==> config.mk <==
export PLATFORM = ihp-sg13g2
export DESIGN_NAME = perf_counter_bank
export DESIGN_NICKNAME = d
export VERILOG_FILES = /design/src/rtl/perf_counter_bank.sv
export SDC_FILE = /design/constraint.sdc
export NUM_CORES = 1
export LEC_CHECK = 0
export BUFFER_PORTS_ARGS = -buffer_cell sg13g2_buf_2
export CAP_MARGIN = 0
export CORE_MARGIN = 22
export CORE_UTILIZATION = 25
export CTS_CLUSTER_SIZE = 5
export DETAILED_ROUTE_END_ITERATION = 8
export PLACE_DENSITY = 0.44
export SLEW_MARGIN = 25
export SYNTH_ARGS = -nofsm -noshare
export SYNTH_HDL_FRONTEND = slang
export SYNTH_SLANG_ARGS = --single-unit
export TNS_END_PERCENT = 50
==> constraint.sdc <==
create_clock -name clk -period 3.4 [get_ports clk]
set_input_delay 0.51 -clock clk [delete_from_list [all_inputs] [get_ports clk]]
set_output_delay 0.51 -clock clk [all_outputs]
set_load 0.03 [all_outputs]
==> src/rtl/perf_counter_bank.sv <==
// Performance event counter bank: per-event counters plus a cycle counter, gated by a start/halt FSM.
// Optional build macro PERF_SATURATE_EN: counters saturate on overflow instead of wrapping.
//  state    | meaning
//  S_IDLE   | cleared or reset, waiting for start
//  S_COUNT  | accumulating events and cycles
//  S_FROZEN | halted, counters held for readout
module perf_counter_bank #(
    parameter int NUM_EVENTS = 16,
    parameter int CNT_WIDTH  = 32,
    localparam int IDX_W     = $clog2(NUM_EVENTS + 1)
) (
    input  logic                  clk,
    input  logic                  rst,
    input  logic                  clear,
    input  logic                  start,
    input  logic                  halt,
    input  logic [NUM_EVENTS-1:0] event_inc,
    input  logic                  rd_en,
    input  logic [IDX_W-1:0]      rd_idx,
    output logic                  rd_valid,
    output logic [CNT_WIDTH-1:0]  rd_data,
    output logic                  counting,
    output logic                  frozen,
    output logic [NUM_EVENTS:0]   overflow
);

    localparam int NC = NUM_EVENTS + 1;
    localparam logic [CNT_WIDTH-1:0] CNT_ONE = 1;
    localparam logic [IDX_W-1:0]     IDX_MAX = IDX_W'(NUM_EVENTS);

    typedef enum logic [1:0] {S_IDLE, S_COUNT, S_FROZEN} state_t;

    state_t                state_q, state_d;
    logic [CNT_WIDTH-1:0]  cnt_q [NC];
    logic [CNT_WIDTH-1:0]  cnt_d [NC];
    logic [NC-1:0]         ovf_q, ovf_d;
    logic [NC-1:0]         inc;
    logic                  cnt_en;
    logic                  rd_valid_q;
    logic [CNT_WIDTH-1:0]  rd_data_q, rd_word;
    logic                  counting_q, frozen_q;

    always_comb begin
        state_d = state_q;
        if (clear) begin
            state_d = S_IDLE;
        end else begin
            case (state_q)
                S_IDLE:   if (start) state_d = halt ? S_FROZEN : S_COUNT;
                S_COUNT:  if (halt) state_d = S_FROZEN;
                S_FROZEN: if (start && !halt) state_d = S_COUNT;
                default:  state_d = S_IDLE;
            endcase
        end
    end

    // The cycle that transitions into FROZEN is still counted, including a same-cycle start&halt from IDLE.
    always_comb begin
        cnt_en = !clear && ((state_q == S_COUNT) || (state_q == S_IDLE && start && halt));
        inc    = {1'b1, event_inc};
        ovf_d  = ovf_q;
        for (int i = 0; i < NC; i++) begin
            cnt_d[i] = cnt_q[i];
            if (cnt_en && inc[i]) begin
                if (cnt_q[i] == '1) begin
                    ovf_d[i] = 1'b1;
`ifdef PERF_SATURATE_EN
                    cnt_d[i] = cnt_q[i];
`else
                    cnt_d[i] = '0;
`endif
                end else begin
                    cnt_d[i] = cnt_q[i] + CNT_ONE;
                end
            end
            if (clear) cnt_d[i] = '0;
        end
        if (clear) ovf_d = '0;
    end

    always_comb begin
        rd_word = '0;
        if (rd_idx <= IDX_MAX) rd_word = cnt_q[rd_idx];
    end

    always_ff @(posedge clk) begin
        if (rst) begin
            state_q    <= S_IDLE;
            ovf_q      <= '0;
            rd_valid_q <= 1'b0;
            rd_data_q  <= '0;
            counting_q <= 1'b0;
            frozen_q   <= 1'b0;
            for (int i = 0; i < NC; i++) cnt_q[i] <= '0;
        end else begin
            state_q    <= state_d;
            ovf_q      <= ovf_d;
            rd_valid_q <= rd_en;
            if (rd_en) rd_data_q <= rd_word;
            counting_q <= (state_d == S_COUNT);
            frozen_q   <= (state_d == S_FROZEN);
            for (int i = 0; i < NC; i++) cnt_q[i] <= cnt_d[i];
        end
    end

    assign rd_valid = rd_valid_q;
    assign rd_data  = rd_data_q;
    assign counting = counting_q;
    assign frozen   = frozen_q;
    assign overflow = ovf_q;

endmodule
Yosys cells after proc, flatten, opt, wreduce, memory -nomap -nowiden
Memories as Yosys holds them, arrays and structs flattened.
Cells that the tools add are included.

word-level totals
  flip-flop bits (word level) = 54
  memory bits (writable) = 544
  input port bits = 27
  output and inout port bits = 52
  logic and storage cells = 199
  memories = 1

memory list
  name   words  width  rd ports  clocked after memory_dff  wr ports  line  RTL
  cnt_q  17     32     18        0                         17        34    logic [CNT_WIDTH-1:0] cnt_q [NC];

operators by class
  add/subtract/negate cells = 17
  $lt $le $gt $ge = 1
  eq/ne operators = 21
  mux-type cells = 78
  bitwise logic cells = 17
  reduce and logical (&&, ||, !) cells = 42

operator list
  kind                                                    count
  2-to-1 mux 32 bit                                       69
  adder 32 x 1 -> 32 bit (second input constant)          17
  equality test 32 bit (second input constant)            17
  AND reduction 2 bit                                     17
  logical AND 1 bit                                       20
  bitwise OR 1 bit                                        17
  2-to-1 mux 2 bit                                        5
  one-hot mux 2 bit (3 select lines)                      1
  less-or-equal comparator 5 bit (second input constant)  1
  equality test 2 x 1 -> 1 bit (second input constant)    2
  equality test 2 bit (second input constant)             2
  2-to-1 mux 1 bit                                        3
  zero test 1 bit                                         2
  zero test 2 bit                                         1
  OR reduction 2 bit                                      1
  logical OR 1 bit                                        1

Longest topological paths before layout
Gate-level depths: netlist (run 1).

  depth after elaboration = 9
  depth in mapped cells = 11
  depth with buffers taken out = 5

Least setup slack after synthesis (run 1)
No wires, ideal clock.

  path type = input-to-reg
  start = input port halt
  end = memory cnt_q[6][31]
  setup time = 118 ps
  data arrival time = 1,583 ps
  data required time = 3,282 ps
  path slack = 1,699 ps
  stages = 9
  buffers on the path = 4
  cells stage by stage = buf_8 > a21o_2 > buf_8 > buf_8 > nand4_1 > nor4_2 > buf_8 > nand4_1 > mux2_1

RTL lines
  item         line  RTL
  from (decl)  16    input logic halt,
  to (decl)    34

==> results.toml, run 1 <==
[logic_synthesis]
syn_inst = 4311
netlist-cell-type-count = 37
synthFlopType = "dfrbpq_1"
synth_area_sq_mm = 0.0676
yosys_warnings = 16
synth-seq-cells = 596
avgSynthCellArea_sq_um = 15.7
ys_seq_area_share_pct = 43.2

[routing]
drc_errors = 0
wl_per_cell_microns = 35.9
drtAntennaViolNets = 0
via_count = 28915
wl_microns = 169000
drt_iter0_markers = 1563
vias_per_cell = 6.17
first_pass_iters = 5

[cts]
numCtsBuffers = 169
cts_tree = "done"
clock_path_buffers = 4
clk_pin_slew_ps = 20
h-tree-depth = 5
clock-sinks = 596
cts_setup_buffers = 0
holdBufCountCts = 0
clk_latency_ps = 410
cts-root-buf = "buf_16"
cts_resized = 0

[worst_setup_path]
cp-start-kind = "register"
crit_fanout = 8
slowest_stage = "nand4_1"
crit_type = "reg -> reg"
path_cells = "or2_1, buf_1, buf_1, nor4_2, nand4_1, or3_1, a21oi_1"
critPathMaxStageDelay_ps = 490
r2r_end = "cnt_q[0][29]"
regToRegSetupSlack_ps = 1040
reg2regPathDepth = 7
crit_family = "simple AND/OR/NAND/NOR gates"
r2r_start = "state_q[1]"
endpoint_kind = "register"
cp.required_ps = 3680
cpMostUsedCell = "buf_1"
cp.arrival_ps = 2630
cp.buffers_inverters = 2

[sta]
finalClockSkew_ps = 11.0
final-setup-viol-count = 0
post-route-period-util_pct = 69.4
rsz0062_at_grt = "false"
drv_slew = 0
relSlewSlack_pct = 69.4
period_needed_ps = 2360
hold_viol = 0
drv_fanout = 1
tns_ps = 0
fmax_mhz = 424
worstMarginPinSlew_ps = 766

[global_routing]
grt_pass1_vias = 29342
grt_max_degree = 17
antenna_found_initial = 6
grtUsageTotal_pct = 6.73
grt_overflow = 0
grt_pass1_wl_microns = 239000

[cells_and_area]
antenna_cells = 0
fin_cells = 4690
design_area_sq_mm = 0.0767
finalNetCount = 4709
syn_to_final_growth_pct = 13.5
layout-drive-gt1-share_pct = 6.42

[power_and_ir_drop]
p_leak_nw = 12400
vdd_drop_max_mv = 11.3
p_total_mw = 20.8
p_per_area_mw_per_mm2 = 271

[min_path]
hold_depth = 2
hold_path.class = "in -> reg"
hp-start = "halt"
min_to = "state_q[0]"

[die]
die_w_microns = 564
die_y_microns = 564
core_area_sq_mm = 0.269
initial_core_util_pct = 25.1
die_area_sq_mm = 0.318
io_pins = 79
rows = 137
num_tap_cells = 0

[place]
post-dp-hpwl_microns = 136000
port_buffers = 78
gp_congestion = 0.489
placed_area_sq_mm = 0.0686
dp.cells = 4511

[outcome]
failed_checks = "max-fanout violations"
status = "finished, violations left"

[job]
cap_violations = 0
-- registers in the layout (all words and copies together) (netlist names) --
signal	flops
rd_valid	1
rd_data	32
cnt_q	544
overflow	17
state_q	2
-- placed cells by master, fill, tap and decap left out, drive strengths merged, types with 177 or more instances in the layout --
| cell | n |
|---|---|
| nand4 | 187 |
| xor2 | 204 |
| a21oi | 192 |
| o21ai | 255 |
| dfrbpq | 596 |
| nor2 | 561 |
| tiehi | 596 |
| mux2 | 177 |
| nand2 | 196 |
| buf | 558 |
| nand3 | 236 |
-- power by group --
| group | internal [mW] | switching [mW] |
|---|---|---|
| Clock | 7.57 | 2.95 |
| Combinational | 0.219 | 0.429 |
| Sequential | 9.55 | 0.0318 |
| Total | 17.3 | 3.41 |
-- Yosys cell counts, types with 2 or more instances --
| cell type | number | share of area [%] |
|---|---|---|
| nor3_1 | 54 | 0.73 |
| or3_1 | 118 | 2.2 |
| or4_1 | 22 | 0.47 |
| a21oi_2 | 2 | 0.043 |
| nand2b_1 | 10 | 0.13 |
| nor2_1 | 560 | 6.0 |
| nor2b_1 | 8 | 0.11 |
| buf_2 | 153 | 2.1 |
| a21oi_1 | 190 | 2.6 |
| or2_1 | 45 | 0.60 |
| and4_1 | 57 | 1.2 |
| buf_8 | 11 | 0.38 |
| nand3b_1 | 13 | 0.24 |
| nand4_1 | 187 | 3.0 |
| mux2_1 | 177 | 4.8 |
| nor3_2 | 4 | 0.097 |
| buf_1 | 586 | 6.3 |
| dfrbpq_1 | 596 | 43 |
| o21ai_1 | 255 | 3.4 |
| xnor2_1 | 128 | 2.8 |
| nor4_1 | 100 | 1.6 |
| nand2_1 | 196 | 2.1 |
| and3_1 | 39 | 0.73 |
| mux4_1 | 65 | 3.7 |
| xor2_1 | 204 | 4.4 |
| inv_1 | 112 | 0.90 |
| a21o_1 | 10 | 0.19 |
| and2_1 | 126 | 1.7 |
| nand3_1 | 236 | 3.2 |
| nor4_2 | 17 | 0.55 |
| buf_4 | 24 | 0.52 |
-- per-layer routing --
| metal | GRT usage [%] | wire length, microns | vias to the layer above |
|---|---|---|---|
| Metal5 | 0 | 47 | - |
| Metal3 | 11.9 | 81800 | 421 |
| Metal2 | 15.2 | 82500 | 13394 |
| Metal1 | - | - | 15096 |
| Metal4 | 0.101 | 4280 | 4 |
-- cell families (layout without fill, tap and decap cells) --
group / after synthesis / in the layout / share of synthesized area (%)
compound gates: 460 / 460 / 6.27
other cells: 1 / 596 / 0.0107
mux: 242 / 242 / 8.42
xor+xnor: 332 / 332 / 7.13
flops: 596 / 596 / 43.2
buf+inv: 887 / 671 / 10.2
simple gates: 1793 / 1793 / 24.7
-- cell type report --
type / count / area (sq um)
repair buffers: 380 / 3030
fillers: 17990 / 192000
inverters: 112 / 610
tie cells: 596 / 4330
clock buffers: 178 / 8050
multi-input cells: 2827 / 31400
clock inverters: 1 / 5.44
flip-flops and latches: 596 / 29200
-- per-stage QoR --
stage / setup slack, ps / hold slack (ps) / util, %
3_5_place_dp: 786 / 283 / 25.5
6_report: 1040 / 277 / 28.5
5_1_grt: 864 / 210 / 28.5
3_3_place_gp: 851 / 280 / 25.5
2_1_floorplan: 1700 / 291 / -
4_1_cts: 985 / 207 / 28.5
-- worst max-delay path by stage --
stage / from / to / slack [ps] / cells past startpoint
after floorplan: halt / cnt_q[6][31] / 1700 / 9
after global placement: clear / cnt_q[0][29] / 850 / 8
after detailed placement: clear / cnt_q[0][29] / 790 / 8
after CTS: state_q[1] / cnt_q[0][29] / 990 / 7
after global routing: state_q[1] / cnt_q[0][29] / 860 / 7
final: state_q[1] / cnt_q[0][29] / 1040 / 7
Power figures use the tool's default switching activity.
==> run 2: changes to the inputs <==
==> constraint.sdc (replaced) <==
create_clock -name clk -period 2.45 [get_ports clk]
set_input_delay 0.3675 -clock clk [delete_from_list [all_inputs] [get_ports clk]]
set_output_delay 0.3675 -clock clk [all_outputs]
set_load 0.03 [all_outputs]
==> run 2 against run 1 <==
The run still ends with max-fanout violations unresolved. Global-route usage hardly changed. Fmax rose by 21%. Critical path depth stayed put. Combinational power up 41%. Sequential power up 39%. Critical endpoint is now cnt_q[12][13]. Largest power group unchanged.
==> results.toml, run 2 (synthesis results as in run 1) <==
[cells_and_area]
final_cell_mix = "dfrbpq_1 (596), tiehi (596), nor2_1 (560)"
final-seq-area_sq_mm = 0.0292
regMostFlops = "cnt_q"
nFillCells = 17939
syn_to_final_growth_pct = 14.2
multi_input_area_sq_mm = 0.0314
finalNetCount = 4756
layout-drive-gt1-share_pct = 7.14
fin_cells = 4738
largest_reg_flops = 544

[worst_setup_path]
critPathMaxStageDelay_ps = 460
slowest_stage = "nor4_1"
r2r_start = "state_q[0]"
r2r_end = "cnt_q[12][13]"
cp.arrival_ps = 2230
cp-start-kind = "register"
endpoint_kind = "register"
reg2regPathDepth = 7
path_cells = "a21o_2, buf_2, nand4_1, nor4_1, buf_1, nand3_1, mux2_1"
crit_fanout = 6
cp.required_ps = 2740
regToRegSetupSlack_ps = 510
crit_family = "simple AND/OR/NAND/NOR gates"
cp.buffers_inverters = 2
crit_type = "reg -> reg"

[power_and_ir_drop]
p_switching_mw = 4.76
p_comb_share_pct = 3.2
p_leak_nw = 12400
pwr-share-seq_pct = 46.1
clkPwrFrac_pct = 50.7
switching_share_pct = 16.5
p_per_area_mw_per_mm2 = 374
intPower_mw = 24.1
p_total_mw = 28.8
vdd_drop_max_mv = 18.9

[die]
rows = 137
io_pins = 79
die_area_sq_mm = 0.318
num_tap_cells = 0
core_area_sq_mm = 0.269
die_y_microns = 564
initial_core_util_pct = 25.1
die_w_microns = 564

[min_path]
min_to = "state_q[0]"
hold_path.class = "in -> reg"
hold_depth = 2
hp-start = "halt"

[sta]
drv_fanout = 1
post-route-period-util_pct = 79.3
hold_viol = 0
worstMarginPinSlew_ps = 576
finalClockSkew_ps = 12.9
drv_slew = 0
period_needed_ps = 1940
final-setup-viol-count = 0
fmax_mhz = 515
tns_ps = 0
rsz0062_at_grt = "false"
holdWs_ps = 183
relSlewSlack_pct = 77.0

[cts]
holdBufCountCts = 0
clock-sinks = 596
clk_latency_ps = 410
clock_path_buffers = 4
h-tree-depth = 5
cts_tree = "done"
numCtsBuffers = 169
cts_resized = 0
clk_pin_slew_ps = 20
cts_setup_buffers = 0
cts-root-buf = "buf_16"

[outcome]
status = "finished, violations left"
failed_checks = "max-fanout violations"

[global_routing]
grt_pass1_vias = 29691
grt_overflow = 0
antenna_found_initial = 1
grt_max_degree = 17
grtUsageTotal_pct = 6.74
grt_pass1_wl_microns = 240000

[routing]
first_pass_iters = 5
drt_iter0_markers = 1311
drc_errors = 0
via_count = 28799
drtAntennaViolNets = 0
vias_per_cell = 6.08
wl_per_cell_microns = 35.4
wl_microns = 168000

[job]
cap_violations = 0

[place]
gp_congestion = 0.489
port_buffers = 78
dp.cells = 4558
post-dp-hpwl_microns = 136000
-- run 2: per-stage QoR --
stage	cell area (sq um)	setup slack, ps	util (%)
2_1_floorplan	71900	891	-
3_3_place_gp	69100	236	25.7
3_5_place_dp	69100	185	25.7
4_1_cts	77100	456	28.7
5_1_grt	77100	296	28.7
6_report	77100	508	28.7
-- run 2: power groups by stage --
stage / sequential, mW / combinational (mW) / clock (mW)
after floorplan: 13.4 / 0.575 / 0
after global placement: 13.4 / 0.910 / 0
after detailed placement: 13.4 / 0.912 / 0
after CTS: 13.3 / 0.914 / 14.8
after global routing: 13.3 / 1.01 / 15.2
final: 13.3 / 0.914 / 14.6
-- run 2: area by class of cell --
| cell class | count | area share, % |
|---|---|---|
| diodes | 1 | 0.00706 |
| clock buffers | 178 | 10.4 |
| clock inverters | 1 | 0.00706 |
| inverters | 112 | 0.790 |
| multi-input cells | 2827 | 40.8 |
| flip-flops and latches | 596 | 37.9 |
| tie cells | 596 | 5.61 |
| repair buffers | 427 | 4.53 |
-- run 2: worst max-delay path by stage --
| stage | cells past startpoint | end | slack, ps | from |
|---|---|---|---|---|
| after floorplan | 9 | cnt_q[6][31] | 890 | halt |
| after global placement | 8 | cnt_q[12][13] | 240 | halt |
| after detailed placement | 8 | cnt_q[12][13] | 180 | halt |
| after CTS | 7 | cnt_q[1][30] | 460 | state_q[1] |
| after global routing | 7 | cnt_q[12][13] | 300 | state_q[0] |
| final | 7 | cnt_q[12][13] | 510 | state_q[0] |
-- run 2: routing by layer --
layer,GRT usage [%],wire length [microns]
Metal2,15.1,82600
Metal3,12.1,82600
Metal4,0.0673,2750
Metal5,0,13
==> run 3: changes to the inputs <==
--- a/config.mk
+++ b/config.mk
@@ -5,13 +5,14 @@
 export SDC_FILE = /design/constraint.sdc
 export NUM_CORES = 1
 export LEC_CHECK = 0
+export ABC_AREA = 1
 export BUFFER_PORTS_ARGS = -buffer_cell sg13g2_buf_2
 export CAP_MARGIN = 0
 export CORE_MARGIN = 22
 export CORE_UTILIZATION = 25
 export CTS_CLUSTER_SIZE = 5
 export DETAILED_ROUTE_END_ITERATION = 8
-export PLACE_DENSITY = 0.44
+export PLACE_DENSITY = 0.45
 export SLEW_MARGIN = 25
 export SYNTH_ARGS = -nofsm -noshare
 export SYNTH_HDL_FRONTEND = slang
==> constraint.sdc (replaced) <==
create_clock -name clk -period 1.75 [get_ports clk]
set_input_delay 0.2625 -clock clk [delete_from_list [all_inputs] [get_ports clk]]
set_output_delay 0.2625 -clock clk [all_outputs]
set_load 0.03 [all_outputs]
==> run 3 against run 2 <==
The flow finishes with violations (max-fanout violations, negative setup slack). Fmax down 21%. Synthesized area down 11%. Cell count rose by 34%. Register-to-register slack worse by 1200 ps. Synthesized cell count down 1.2%. Non-clock buffer count increased by 1204. Global-route usage up 0.50 points. First-iteration DRC count grew 18%. Clock power is 40% higher. Setup slack worse by 1200 ps. Critical path type unchanged. Highest routed layer is now Metal4.
==> results.toml, run 3 <==
[cells_and_area]
final_common_cell = "buf_1"
antenna_cells = 0
final_cell_mix = "buf_1 (1,219), tiehi (596), nor2_1 (584)"
nFillCells = 15704
layout-drive-gt1-share_pct = 17.7
finalNetCount = 6375
final_core_util_pct = 35.9
multi_input_area_sq_mm = 0.0265
design_area_sq_mm = 0.0857
fin_cells = 6361
syn_to_final_growth_pct = 43.0
regMostFlops = "cnt_q"
largest_reg_flops = 544
final-seq-area_sq_mm = 0.0292

[outcome]
failed_checks = "max-fanout violations, negative setup slack"
status = "finished, violations left"

[place]
post-dp-hpwl_microns = 128000
port_buffers = 78
gp_congestion = 0.490
dp.cells = 5909
placed_area_sq_mm = 0.0737

[power_and_ir_drop]
intPower_mw = 33.8
p_total_mw = 40.5
clkPwrFrac_pct = 50.6
switching_share_pct = 16.5
vdd_drop_max_mv = 12.0
p_per_area_mw_per_mm2 = 472
p_switching_mw = 6.67
p_leak_nw = 9960
pwr-share-seq_pct = 45.8
p_comb_share_pct = 3.6

[job]
cap_violations = 0

[global_routing]
grt_overflow = 0
grt_max_degree = 17
antenna_found_initial = 0
grt_pass1_wl_microns = 239000
grtUsageTotal_pct = 7.24
grt_pass1_vias = 34281

[cts]
cts-root-buf = "buf_16"
clk_pin_slew_ps = 20
numCtsBuffers = 169
clock_path_buffers = 4
clock-sinks = 596
clk_latency_ps = 420
h-tree-depth = 5
cts_tree = "done"

[sta]
holdWs_ps = 145
final-setup-viol-count = 294
post-route-period-util_pct = 141
rsz0062_at_grt = "true"
drv_slew = 0
period_needed_ps = 2460
finalClockSkew_ps = 20.0
hold_viol = 0
relSlewSlack_pct = 84.9
finalWorstSetupSlack_ps = -711
drv_fanout = 1
worstMarginPinSlew_ps = 379
fmax_mhz = 406

[logic_synthesis]
ys_seq_area_share_pct = 48.7
synthFlopType = "dfrbpq_1"
yosys_warnings = 16
ys_top_cells_by_area = "dfrbpq_1 (49%), nor3_1 (8.5%), nor2_1 (8.0%)"
synth_common_cells = "nor2_1 (657), dfrbpq_1 (596), nor3_1 (561)"
synth_area_sq_mm = 0.0600
syn_inst = 4258
synth-seq-cells = 596
netlist-cell-type-count = 39
synth_largest_area_cell = "dfrbpq_1"
synth_top_area_share_pct = 48.7
avgSynthCellArea_sq_um = 14.1
synth_most_common_cell = "nor2_1"

[die]
die_w_microns = 534
io_pins = 79
initial_core_util_pct = 25.1
die_area_sq_mm = 0.285
core_area_sq_mm = 0.239
rows = 129
die_y_microns = 534
num_tap_cells = 0

[routing]
metal4_length_microns = 4370
drc_errors = 0
wl_microns = 160000
wl_per_cell_microns = 25.2
wl_metal3_microns = 76700
wl_metal2_microns = 79100
drt_iter0_markers = 1548
vias_per_cell = 5.18
first_pass_iters = 5
via_count = 32955
drtAntennaViolNets = 0

[worst_setup_path]
cp.required_ps = 2030
cp-start-kind = "register"
cp.arrival_ps = 2750
cpMostUsedCell = "buf_1"
reg2regPathDepth = 31
regToRegSetupSlack_ps = -710
crit_fanout = 6
endpoint_kind = "register"
slowest_stage = "dfrbpq_2"
crit_type = "reg -> reg"
critPathMaxStageDelay_ps = 190

[min_path]
hold_depth = 4
hold_path.class = "in -> reg"
run 3: changes by cell type after synthesis, moves of 150 or more:
cell	delta
nand2_1	+150
inv_1	+418
buf_1	-311
nor3_1	+507
xor2_1	-200
mux2_1	-173
run 3: timing repair:
action                                  CTS  global route
setup buffers                           313           194
pin swaps                                66           113
cloned                                    0             0
endpoints found under the setup margin  290           377
hold endpoints to repair                 12             0
hold buffers                              5             0
resized for setup                       118           254
run 3: area by class of cell:
type | count | share of cell area, %
clock buffers | 183 | 9.44
inverters | 542 | 3.65
tie cells | 596 | 5.05
flip-flops and latches | 596 | 34.1
clock inverters | 1 | 0.00635
multi-input cells | 2812 | 31.0
repair buffers | 1631 | 16.8
run 3: cell families (layout without fill, tap and decap cells):
family          Yosys count  after routing  share of synthesized area (%)
flops                   596            596                           48.7
mux                       4              4                          0.121
compound gates          658            658                           10.5
simple gates           2130           2130                           30.7
xor+xnor                 20             20                          0.484
other cells               1            596                         0.0121
buf+inv                 849           2357                           9.45
run 3: through the flow:
stage,setup WS [ps],setup TNS [ps]
floorplan,-559,-35890
global placement,-693,-121440
detailed placement,-736,-127480
CTS,-564,-99920
global route,-882,-158510
finish,-711,-88020
run 3: power groups by stage:
stage / logic, mW / registers [mW] / clock network, mW
floorplan: 0.653 / 18.7 / 0
global placement: 1.37 / 18.7 / 0
detailed placement: 1.37 / 18.7 / 0
CTS: 1.40 / 18.5 / 20.7
global route: 1.61 / 18.5 / 21.4
finish: 1.44 / 18.5 / 20.5
run 3: per-layer routing:
| metal | track usage, % | share of wire (%) |
|---|---|---|
| Metal2 | 16.2 | 49 |
| Metal3 | 12.8 | 48 |
| Metal4 | 0.270 | 2.7 |
| Metal5 | 0 | 0 |
run 3: worst paths after layout:
| kind | from | end |
|---|---|---|
| hold reg to reg | cnt_q[7][0] | cnt_q[7][0] |
| setup reg to reg | state_q[0] | cnt_q[10][11] |
| setup / recovery | state_q[0] | cnt_q[10][11] |
| hold / removal | event_inc[3] | cnt_q[3][0] |
run 3: worst max-delay path, delay by kind of cell, from the launching register on:
| family | cells | cell delay [ps] |
|---|---|---|
| buf+inv | 20 | 1420 |
| simple gates | 11 | 720 |
| flops | 1 | 190 |
